**src/rtl/msf_encoder.sv**
```systemverilog
// MSF 60 kHz time-signal keying generator: sequences 100 ms slots and 60 s frames,
// keying the carrier from time fields captured at the start of every frame.
module msf_encoder #(
    parameter int TICKS_PER_SLOT = 1000
) (
    input  logic       clk_i,
    input  logic       rst_ni,
    input  logic       enable_i,
    input  logic [7:0] year_i,
    input  logic [4:0] month_i,
    input  logic [5:0] day_i,
    input  logic [2:0] dow_i,
    input  logic [5:0] hour_i,
    input  logic [6:0] minute_i,
    input  logic       bst_i,
    input  logic       bst_warn_i,
    output logic       carrier_o,
    output logic [5:0] second_o,
    output logic       sec_strobe_o,
    output logic       frame_start_o
);

    localparam int PW = (TICKS_PER_SLOT > 2) ? $clog2(TICKS_PER_SLOT) : 1;
    localparam logic [PW-1:0] PRESC_LAST = PW'(TICKS_PER_SLOT - 1);

    typedef enum logic {IDLE, RUN} state_t;

    state_t        state_q, state_d;
    logic [PW-1:0] presc_q, presc_d;
    logic [3:0]    slot_q, slot_d;
    logic [5:0]    sec_q, sec_d;
    logic [34:0]   shadow_q, shadow_d;
    logic          bst_q, bst_d;
    logic          warn_q, warn_d;
    logic          carrier_q, carrier_d;
    logic          strobe_q, strobe_d;
    logic          fstart_q, fstart_d;
    logic          capture;
    logic          aBit, bBit, slotOff;
    logic [5:0]    dataIdx;

    // Counters advance to the position that will be shown after this edge.
    always_comb begin
        state_d  = state_q;
        presc_d  = '0;
        slot_d   = '0;
        sec_d    = '0;
        capture  = 1'b0;
        shadow_d = shadow_q;
        bst_d    = bst_q;
        warn_d   = warn_q;
        if (!enable_i) begin
            state_d = IDLE;
        end else begin
            state_d = RUN;
            if (state_q == IDLE) begin
                capture = 1'b1;
            end else begin
                presc_d = presc_q + PW'(1);
                slot_d  = slot_q;
                sec_d   = sec_q;
                if (presc_q == PRESC_LAST) begin
                    presc_d = '0;
                    slot_d  = slot_q + 4'd1;
                    if (slot_q == 4'd9) begin
                        slot_d = 4'd0;
                        if (sec_q == 6'd59) begin
                            sec_d   = 6'd0;
                            capture = 1'b1;
                        end else begin
                            sec_d = sec_q + 6'd1;
                        end
                    end
                end
            end
            if (capture) begin
                shadow_d = {year_i, month_i, day_i, dow_i, hour_i, minute_i};
                bst_d    = bst_i;
                warn_d   = bst_warn_i;
            end
        end
    end

    // Shadow layout puts year MSB at bit 34 and minute LSB at bit 0, so sec 17..51 maps to bit 51-sec.
    always_comb begin
        aBit    = 1'b0;
        bBit    = 1'b0;
        dataIdx = 6'd51 - sec_d;
        if (sec_d >= 6'd17 && sec_d <= 6'd51) begin
            aBit = shadow_d[dataIdx];
        end else if (sec_d >= 6'd53 && sec_d <= 6'd58) begin
            aBit = 1'b1;
        end
        case (sec_d)
            6'd53:   bBit = warn_d;
            6'd54:   bBit = ~^shadow_d[34:27];
            6'd55:   bBit = ~^shadow_d[26:16];
            6'd56:   bBit = ~^shadow_d[15:13];
            6'd57:   bBit = ~^shadow_d[12:0];
            6'd58:   bBit = bst_d;
            default: bBit = 1'b0;
        endcase
        if (sec_d == 6'd0) begin
            slotOff = (slot_d < 4'd5);
        end else begin
            slotOff = (slot_d == 4'd0) || (slot_d == 4'd1 && aBit) || (slot_d == 4'd2 && bBit);
        end
    end

    always_comb begin
        carrier_d = 1'b1;
        strobe_d  = 1'b0;
        fstart_d  = 1'b0;
        if (state_d == RUN) begin
            carrier_d = ~slotOff;
            strobe_d  = (presc_d == '0) && (slot_d == 4'd0);
            fstart_d  = (presc_d == '0) && (slot_d == 4'd0) && (sec_d == 6'd0);
        end
    end

    always_ff @(posedge clk_i or negedge rst_ni) begin
        if (!rst_ni) begin
            state_q   <= IDLE;
            presc_q   <= '0;
            slot_q    <= '0;
            sec_q     <= '0;
            shadow_q  <= '0;
            bst_q     <= 1'b0;
            warn_q    <= 1'b0;
            carrier_q <= 1'b1;
            strobe_q  <= 1'b0;
            fstart_q  <= 1'b0;
        end else begin
            state_q   <= state_d;
            presc_q   <= presc_d;
            slot_q    <= slot_d;
            sec_q     <= sec_d;
            shadow_q  <= shadow_d;
            bst_q     <= bst_d;
            warn_q    <= warn_d;
            carrier_q <= carrier_d;
            strobe_q  <= strobe_d;
            fstart_q  <= fstart_d;
        end
    end

    assign carrier_o     = carrier_q;
    assign second_o      = sec_q;
    assign sec_strobe_o  = strobe_q;
    assign frame_start_o = fstart_q;

endmodule

```
**config.mk**
```make
export PLATFORM = asap7
export DESIGN_NAME = msf_encoder
export DESIGN_NICKNAME = d
export VERILOG_FILES = /design/src/rtl/msf_encoder.sv
export SDC_FILE = /design/constraint.sdc
export NUM_CORES = 1
export LEC_CHECK = 0
export ABC_AREA = 0
export BUFFER_PORTS_ARGS = -buffer_cell BUFx3_ASAP7_75t_R
export CAP_MARGIN = 10
export CORE_MARGIN = 1
export CORE_UTILIZATION = 35
export CORNER = BC
export DETAILED_ROUTE_END_ITERATION = 16
export GPL_ROUTABILITY_DRIVEN = 0
export SETUP_SLACK_MARGIN = 30.0
export SYNTH_ARGS = -nofsm -noshare
export SYNTH_HDL_FRONTEND = slang
export SYNTH_SLANG_ARGS = --single-unit
```
**constraint.sdc**
```tcl
# times in ps, capacitances in fF
create_clock -name clk_i -period 340 [get_ports clk_i]
set_clock_uncertainty 20 [all_clocks]
set_input_delay 102 -clock clk_i [delete_from_list [all_inputs] [get_ports clk_i]]
set_output_delay 102 -clock clk_i [all_outputs]
set_load 1 [all_outputs]
```
==> results of run 1 <==
==> critical path: cells and delay by family (launching register included) <==
kind,cells,cell delay [ps]
AND/OR/NAND/NOR,4,104
AO/OA/AOI/OAI,4,85
XOR/XNOR,3,66
flip-flops,1,45
buffers and inverters,2,38
==> final cells by class <==
cell class	instances	area, um2
Sequential cell	61	23.1
Clock inverter	4	0.365
Clock buffer	11	1.39
Fill cell	939	100
Inverter	31	1.40
Timing Repair Buffer	139	13.2
Tie cell	61	2.67
Tap cell	100	2.92
Multi-Input combinational cell	344	38.3
==> kinds of logic after synthesis <==
group	share of synthesized area
flip-flops	0.355
other	0.000671
AO/OA/AOI/OAI	0.187
AND/OR/NAND/NOR	0.288
XOR/XNOR	0.112
buffers and inverters	0.0575
==> metal layers <==
metal	wire, um	vias up	track usage
M2	601	2798	0.179
M3	724	281	0.147
M7	0	-	0
M1	-	1931	-
M6	0	0	0
M5	39	0	0.0216
M4	124	30	0.0179
==> worst min-delay path by stage <==
stage	start	to	slack [ps]	cells after the start
finish	shadow_q[27]	shadow_q[27]	25	1
global route	shadow_q[27]	shadow_q[27]	27	1
CTS	shadow_q[27]	shadow_q[27]	25	1
detailed placement	shadow_q[27]	shadow_q[27]	25	1
global placement	shadow_q[27]	shadow_q[27]	25	1
floorplan	shadow_q[27]	shadow_q[27]	22	1
==> flip-flops by register name, indices dropped and copies added (netlist names) <==
| name | flops |
|---|---|
| slot_q | 4 |
| state_q | 1 |
| presc_q | 10 |
| bst_q | 1 |
| shadow_q | 35 |
| frame_start_o | 1 |
| second_o | 6 |
| sec_strobe_o | 1 |
| warn_q | 1 |
| carrier_o | 1 |
==> where the power goes <==
part | internal, mW | switching (mW)
clock network | 0.110 | 0.109
registers | 0.220 | 0.0143
logic | 0.155 | 0.107
total | 0.485 | 0.230
==> through the flow <==
step,setup slack [ps],std cells,hold slack (ps)
global placement,-39.7,728,24.8
finish,-25.2,751,24.9
floorplan,-23.0,520,22.1
CTS,-20.5,747,24.8
global route,-32.0,751,26.9
detailed placement,-42.3,728,24.7
==> layout by cell type (no fill, tap or decap), types with 3 or more instances in the layout <==
cell type    count
BUFx4           11
XNOR2x1          7
NOR2x1          11
XOR2x2           9
OA21x2          29
AO21x1          10
AOI221x1         5
AOI21x1          6
INVx4            3
AO32x1           3
OR3x1           23
BUFx6f          12
OA211x2          7
NAND2x1         59
OR4x1           13
AND2x2          34
OR2x2            7
AND4x1           4
XNOR2x2         29
OAI21x1         17
INVx1           28
AND5x1           9
OA22x2           3
INVx2            3
AND3x1          20
AO22x1           7
TIEHIx1         61
DFFASRHQNx1     61
AOI211x1         4
BUFx3          121
OR5x1           13
==> what timing repair did <==
| action | in CTS | in global routing |
|---|---|---|
| gates resized for setup | 3 | 6 |
| cloned | 1 | 2 |
| hold buffers | 0 | 0 |
| setup endpoints to repair | 2 | 2 |
| pin swaps | 1 | 3 |
| setup buffers | 3 | 2 |
==> flow_metrics.py, run 1 <==
metrics = {
    "synthesis": {
        "yosysWarnings": 1,
        "seq_area_frac_synth": 0.355,
        "ys_ff_latch": 61,
        "synth.most_common_cell": "DFFASRHQNx1",
        "synth_common_cells": "DFFASRHQNx1 (61), NAND2x1 (59), AND2x2 (35)",
        "synth.distinct_cells": 39,
        "synth_area_leaders": "DFFASRHQNx1 (35%), NAND2x1 (7.9%), XNOR2x2 (7.1%)",
        "synth_ff_type": "DFFASRHQNx1",
        "synth_cells": 460,
        "synthDominantCellAreaShare": 0.355,
        "synth_area_um2": 65.2,
        "synth.avg_cell_area_um2": 0.142,
        "yosys.area.top_type": "DFFASRHQNx1",
        "synthArstFlopShare": 1.00,
    },
    "run_status": {
        "violations": "negative setup slack",
        "status": "finished, violations left",
    },
    "worst_setup_path": {
        "rrSetupSlack_ps": -25,
        "r2r-end": "carrier_o",
        "cp.arrival_ps": 388,
        "start_kind": "register",
        "worstSetupPathType": "reg2reg",
        "critical-path-max-stage-delay_ps": 45,
        "crit_start": "slot_q[0]",
        "cp.required_ps": 363,
        "cpMostUsedCell": "XNOR2x2",
        "cp_slowest_cell": "DFFASRHQNx1",
        "crit_path_end": "carrier_o",
        "endpoint_kind": "register",
        "crit_chain": "OR4x1, OR5x2, BUFx3, OA31x2, BUFx6f, OR2x2, AND2x4, XNOR2x2, XNOR2x2, XNOR2x2, OA221x2, OA21x2, AO221x1",
        "r2r-start": "slot_q[0]",
        "rr_worst_depth": 13,
        "cp_max_fo": 6,
    },
    "floorplanning": {
        "initial_core_util": 0.355,
        "die_h_um": 15.6,
        "die-area_um2": 245,
        "coreArea_um2": 184,
        "die_x_um": 15.6,
        "num_io_pins": 49,
        "row_count": 50,
    },
    "layout": {
        "n_antenna_cell": 0,
        "fin_area_um2": 83.4,
        "utilization": 0.454,
        "fin_nets": 687,
        "drive_above_1_share": 0.435,
        "syn_to_final_growth_pct": 28.0,
    },
    "pwr": {
        "power_per_cell_area_nw_per_um2": 8570,
        "ir_drop_mv": 3.23,
        "p_total_mw": 0.715,
        "p_leak_nw": 53.4,
    },
    "clock_network": {
        "cts_tree": "done",
        "clock_latency_ps": 47,
        "clock_sinks": 61,
        "htreeDepth": 3,
        "cts-root-buf": "BUFx4",
        "clkTransAtPathRegs_ps": 17,
        "clockBufferDepth": 2,
        "cts_made_buffers": 9,
    },
    "routing": {
        "route.detailed.drc": 0,
        "ant_nets": 0,
        "drtIter0Drc": 130,
        "wl_mm": 1.49,
        "wire_per_inst_um": 1.98,
        "viasPerCell": 6.71,
        "via_count": 5040,
        "firstDrtPassIters": 4,
    },
    "timing": {
        "worst_slew_pin_slew_ps": 106,
        "hold_violations": 0,
        "finalMaxSlewViolations": 0,
        "rsz0062_at_grt": "yes",
        "slew_headroom": 0.668,
        "setup_viol": 1,
        "fmax_ghz": 2.74,
        "min_period_ps": 365,
        "finalWorstSetupSlack_ps": -25.2,
        "fin_crit_sh": 1.07,
        "tns_ps": -25.2,
    },
    "global_route": {
        "grt.overflow.total": 0,
        "grt_pass1_vias": 4663,
        "grt_max_degree": 38,
        "grt_pass1_wl_mm": 2.33,
        "grtUsageTotal": 0.0749,
    },
    "placement": {
        "hpwl_mm": 1.13,
        "port_buffers": 48,
        "dpl_cell_area_um2": 80.6,
    },
    "min_path": {
        "hold_class": "reg2reg",
    },
    "flow_run": {
        "max_cap_violations": 0,
    },
}
No activity file was read; power rests on OpenSTA's default activity.
==> inputs of run 2 (changes only) <==
CORE_UTILIZATION = 40   (was 35)
GPL_ROUTABILITY_DRIVEN = default   (was 0)
PLACE_DENSITY = 0.64   (was default)
==> flow_metrics.py, run 2 (synthesis gave the netlist of run 1 again) <==
metrics = {
    "pwr": {
        "ir_drop_mv": 3.04,
        "p_leak_nw": 54.6,
        "power_per_cell_area_nw_per_um2": 8530,
        "p_total_mw": 0.716,
    },
    "worst_setup_path": {
        "cp_slowest_cell": "DFFASRHQNx1",
        "cp.arrival_ps": 385,
        "start_kind": "register",
        "cpMostUsedCell": "XNOR2x2",
        "endpoint_kind": "register",
        "path_buf_inv": 2,
        "crit_chain": "OR4x1, OR5x1, BUFx3, OA31x2, BUFx6f, NAND2x2, AND2x4, XNOR2x2, XNOR2x2, XNOR2x2, OA221x2, OA21x2, AO221x1",
        "critical-path-max-stage-delay_ps": 45,
        "cp_max_fo": 6,
        "cp.required_ps": 363,
        "critical-path-top-delay-family": "simple AND/OR/NAND/NOR gates",
        "worstSetupPathType": "reg2reg",
    },
    "timing": {
        "fmax_ghz": 2.76,
        "hold_slack_ps": 25.3,
        "rsz0062_at_grt": "yes",
        "setup_viol": 1,
        "hold_violations": 0,
        "fin_crit_sh": 1.07,
        "min_period_ps": 363,
        "finalMaxSlewViolations": 0,
        "slew_headroom": 0.590,
        "worst_slew_pin_slew_ps": 131,
        "finalWorstSetupSlack_ps": -22.8,
    },
    "floorplanning": {
        "num_io_pins": 49,
        "row_count": 46,
        "die_x_um": 14.8,
        "die-area_um2": 218,
        "coreArea_um2": 158,
        "die_h_um": 14.8,
        "initial_core_util": 0.414,
    },
    "placement": {
        "port_buffers": 48,
        "dp_slack_ps": -41.9,
        "hpwl_mm": 1.11,
        "gp_congestion": 0.577,
    },
    "routing": {
        "route.detailed.drc": 0,
        "ant_nets": 0,
        "wl_mm": 1.46,
        "via_count": 5079,
        "viasPerCell": 6.75,
        "firstDrtPassIters": 3,
        "drtIter0Drc": 68,
        "wire_per_inst_um": 1.94,
    },
    "clock_network": {
        "clock_latency_ps": 47,
        "clock_sinks": 61,
        "cts_tree": "done",
        "clockBufferDepth": 2,
        "clkTransAtPathRegs_ps": 16,
        "cts_made_buffers": 9,
        "htreeDepth": 3,
        "cts-root-buf": "BUFx4",
    },
    "layout": {
        "utilization": 0.533,
        "n_fill_cell": 839,
        "final_cell_mix": "BUFx3 (131), DFFASRHQNx1 (61), TIEHIx1 (61), NAND2x1 (57), AND2x2 (33)",
        "syn_to_final_growth_pct": 28.8,
        "seq_area_um2": 23.1,
        "multi_input_area_um2": 38.5,
        "final_common_cell": "BUFx3",
        "largest-register": "shadow_q",
        "fin_nets": 695,
        "n_antenna_cell": 0,
        "drive_above_1_share": 0.444,
        "largest_reg_flops": 35,
    },
    "global_route": {
        "grt_pass1_vias": 4825,
        "grt_pass1_wl_mm": 2.33,
        "grt_max_degree": 48,
        "grt.overflow.total": 0,
        "grtUsageTotal": 0.0845,
    },
    "run_status": {
        "violations": "negative setup slack",
        "status": "finished, violations left",
    },
    "min_path": {
        "hold_class": "reg2reg",
    },
    "flow_run": {
        "max_cap_violations": 0,
    },
}
-- run 2: cell count changes in the layout (fill, tap and decap cells not counted), sizes merged --
cell  change
BUF       +8
INV       +1
-- run 2: per-layer routing --
| layer | part of all wire | vias up | GRT usage | routed length [um] |
|---|---|---|---|---|
| M4 | 0.063 | 45 | 0.0175 | 92 |
| M7 | 0 | - | 0 | 0 |
| M2 | 0.38 | 2856 | 0.189 | 557 |
| M1 | - | 1947 | - | - |
| M6 | 0 | 0 | 0 | 0 |
| M3 | 0.52 | 231 | 0.177 | 761 |
| M5 | 0.032 | 0 | 0.0271 | 47 |
-- run 2: final timing paths --
check	startpoint	end	slack, ps	cells after the start
setup / recovery	presc_q[8]	carrier_o	-23	13
min in group asynchronous	rst_ni	shadow_q[6]	45	1
hold / removal	shadow_q[27]	shadow_q[27]	25	1
setup reg to reg	presc_q[8]	carrier_o	-23	13
max in group asynchronous	rst_ni	carrier_o	193	1
hold reg to reg	shadow_q[27]	shadow_q[27]	25	1
-- run 2: final cells by class --
class / count / share of cell area
inverter: 31 / 0.0167
tap: 92 / 0.0320
sequential: 61 / 0.275
clock buffer: 11 / 0.0165
multi-input combinational: 344 / 0.459
tie: 61 / 0.0318
clock inverter: 5 / 0.00452
timing repair buffer: 147 / 0.164
-- run 2: through the flow --
step | cell area, um2 | setup TNS (ps) | std cells
finish | 84.0 | -22.8 | 752
global route | 84.0 | -31.3 | 752
CTS | 84.0 | -21.9 | 752
detailed placement | 81.1 | -41.9 | 730
global placement | 81.1 | -40.4 | 730
floorplan | 67.9 | -23.0 | 520
-- run 2: timing repair --
action	CTS	global route
setup endpoints to repair	2	2
endpoints found under the hold margin	0	0
setup buffers	5	0
pin swaps	12	0
cloned	1	0
hold buffers	0	0
gates resized for setup	12	0
-- run 2: report_power, final --
group          switching, mW  internal, mW  leakage, nW
clock network          0.109         0.110         1.40
logic                  0.107         0.156         46.4
registers             0.0149         0.220         6.83
==> inputs of run 3 (changes only) <==
ABC_AREA = 1   (was 0)
ABC_CLOCK_PERIOD_IN_PS = 344   (was default)
PLACE_DENSITY = 0.62   (was 0.64)
clock period = 344 ps   (was 340 ps; I/O delays follow)
==> flow_metrics.py, run 3 <==
metrics = {
    "run_status": {
        "status": "finished clean",
    },
    "timing": {
        "hold_slack_ps": 21.5,
        "setup_viol": 0,
        "tns_ps": 0,
        "slew_headroom": 0.624,
        "fmax_ghz": 2.92,
        "hold_violations": 0,
        "rsz0062_at_grt": "yes",
        "min_period_ps": 343,
        "worst_slew_pin_slew_ps": 120,
        "finalMaxSlewViolations": 0,
        "fin_crit_sh": 0.997,
    },
    "floorplanning": {
        "die-area_um2": 218,
        "row_count": 46,
        "die_x_um": 14.7,
        "die_h_um": 14.7,
        "coreArea_um2": 158,
        "num_io_pins": 49,
        "initial_core_util": 0.412,
    },
    "layout": {
        "drive_above_1_share": 0.334,
        "largest-register": "shadow_q",
        "syn_to_final_growth_pct": 29.3,
        "largest_reg_flops": 35,
        "final_common_cell": "BUFx3",
        "final_cell_mix": "BUFx3 (113), INVx1 (88), DFFASRHQNx1 (61), TIEHIx1 (61), NOR2x1 (53)",
        "fin_nets": 714,
        "fin_area_um2": 84.0,
        "n_antenna_cell": 0,
    },
    "worst_setup_path": {
        "cp_max_fo": 5,
        "critical-path-max-stage-delay_ps": 44,
        "path_buf_inv": 4,
        "critical-path-top-delay-family": "simple AND/OR/NAND/NOR gates",
        "crit_chain": "INVx1, NAND2x1, NOR2x2, INVx2, NOR2x1, AOI21x1, BUFx6f, BUFx6f, NOR3x1, NOR2x1, XNOR2x2, NAND2x1, AOI21x1, NOR2x1, XOR2x1, OAI21x1, OAI21x1, AOI21x1, OAI21x1",
        "endpoint_kind": "register",
        "worstSetupPathType": "reg2reg",
        "cp.arrival_ps": 355,
        "start_kind": "register",
        "cp.required_ps": 356,
        "cp_slowest_cell": "DFFASRHQNx1",
    },
    "min_path": {
        "hold_class": "reg2reg",
    },
    "clock_network": {
        "cts_tree": "done",
        "ctsHoldBuffers": 0,
        "cts-root-buf": "BUFx4",
        "htreeDepth": 3,
        "clock_latency_ps": 47,
        "clkTransAtPathRegs_ps": 16,
        "clock_sinks": 61,
        "clockBufferDepth": 2,
        "cts_made_buffers": 9,
    },
    "synthesis": {
        "synth_area_leaders": "DFFASRHQNx1 (36%), NOR2x1 (7.5%), AOI21x1 (7.4%)",
        "yosysWarnings": 1,
        "synthDominantCellAreaShare": 0.356,
        "synth.most_common_cell": "INVx1",
        "yosys.area.top_type": "DFFASRHQNx1",
        "synth_area_um2": 65.0,
        "seq_area_frac_synth": 0.356,
        "synth_ff_type": "DFFASRHQNx1",
        "synth_cells": 491,
        "synth_common_cells": "INVx1 (92), DFFASRHQNx1 (61), NOR2x1 (56)",
        "synth.avg_cell_area_um2": 0.132,
        "synth.distinct_cells": 37,
        "synthArstFlopShare": 1.00,
        "ys_ff_latch": 61,
    },
    "routing": {
        "wl_m2_um": 517,
        "viasPerCell": 5.91,
        "via_count": 4555,
        "m3WireLength_um": 660,
        "wire_per_inst_um": 1.70,
        "route.detailed.drc": 0,
        "firstDrtPassIters": 3,
        "drtIter0Drc": 81,
        "wl_m4_um": 81,
        "ant_nets": 0,
        "wl_mm": 1.31,
        "top_layer": "M5",
    },
    "pwr": {
        "p_total_mw": 0.786,
        "ir_drop_mv": 3.65,
        "power_per_cell_area_nw_per_um2": 9350,
        "p_leak_nw": 47.0,
    },
    "placement": {
        "hpwl_mm": 1.02,
        "gp_congestion": 0.600,
        "dpl_cell_area_um2": 79.6,
        "port_buffers": 48,
    },
    "flow_run": {
        "max_cap_violations": 0,
    },
    "global_route": {
        "grt_pass1_wl_mm": 2.15,
        "grt.overflow.total": 0,
        "grtUsageTotal": 0.0794,
        "grt_pass1_vias": 4543,
        "grt_max_degree": 49,
    },
}
==> run 3: per-stage QoR <==
stage | util | instances | worst slack (ps)
6_report | 0.533 | 771 | 0.952
3_5_place_dp | 0.505 | 743 | -5.15
5_1_grt | 0.533 | 771 | -11.8
4_1_cts | 0.533 | 771 | 2.98
3_3_place_gp | 0.505 | 743 | -3.85
2_1_floorplan | - | 551 | -18.1
==> run 3: report_power, final <==
| group | switching [mW] | leakage [nW] | internal (mW) |
|---|---|---|---|
| clock network | 0.0995 | 1.84 | 0.158 |
| logic | 0.152 | 38.4 | 0.144 |
| registers | 0.0103 | 6.80 | 0.222 |
==> run 3: timing repair <==
item,4_1_cts,5_1_grt
setup buffers,10,0
endpoints found under the setup margin,1,1
gates resized for setup,18,0
pin swaps,17,3
gates cloned,2,0
==> run 3: cell families after synthesis <==
logic type | Yosys count | synth area share
flip-flops | 61 | 0.356
AO/OA/AOI/OAI | 103 | 0.182
XOR/XNOR | 32 | 0.0816
other | 1 | 0.000673
buffers and inverters | 115 | 0.0935
AND/OR/NAND/NOR | 179 | 0.286
==> run 3: layer usage <==
layer	global-route usage	vias to the layer above
M7	0	-
M6	0	0
M5	0.0303	0
M4	0.0202	41
M3	0.161	184
M2	0.176	2518
M1	-	1812
==> run 3: cell type report <==
cell class	instances	area [um2]
multi-input cells	314	36.6
tie cells	61	2.67
clock inverters	1	0.0729
inverters	100	4.65
clock buffers	15	2.10
well taps	92	2.68
fillers	857	73.6
repair buffers	127	12.1
flip-flops and latches	61	23.1
==> run 3: final timing paths <==
| check | startpoint | endpoint | slack (ps) | cells past startpoint |
|---|---|---|---|---|
| worst max-delay path | slot_q[3] | carrier_o | 1 | 19 |
| worst min-delay path | shadow_q[24] | shadow_q[24] | 22 | 1 |
| worst max register to register | slot_q[3] | carrier_o | 1 | 19 |
| worst min register to register | shadow_q[24] | shadow_q[24] | 22 | 1 |
| max in group asynchronous | rst_ni | presc_q[4] | 187 | 2 |
| min in group asynchronous | rst_ni | shadow_q[33] | 54 | 1 |
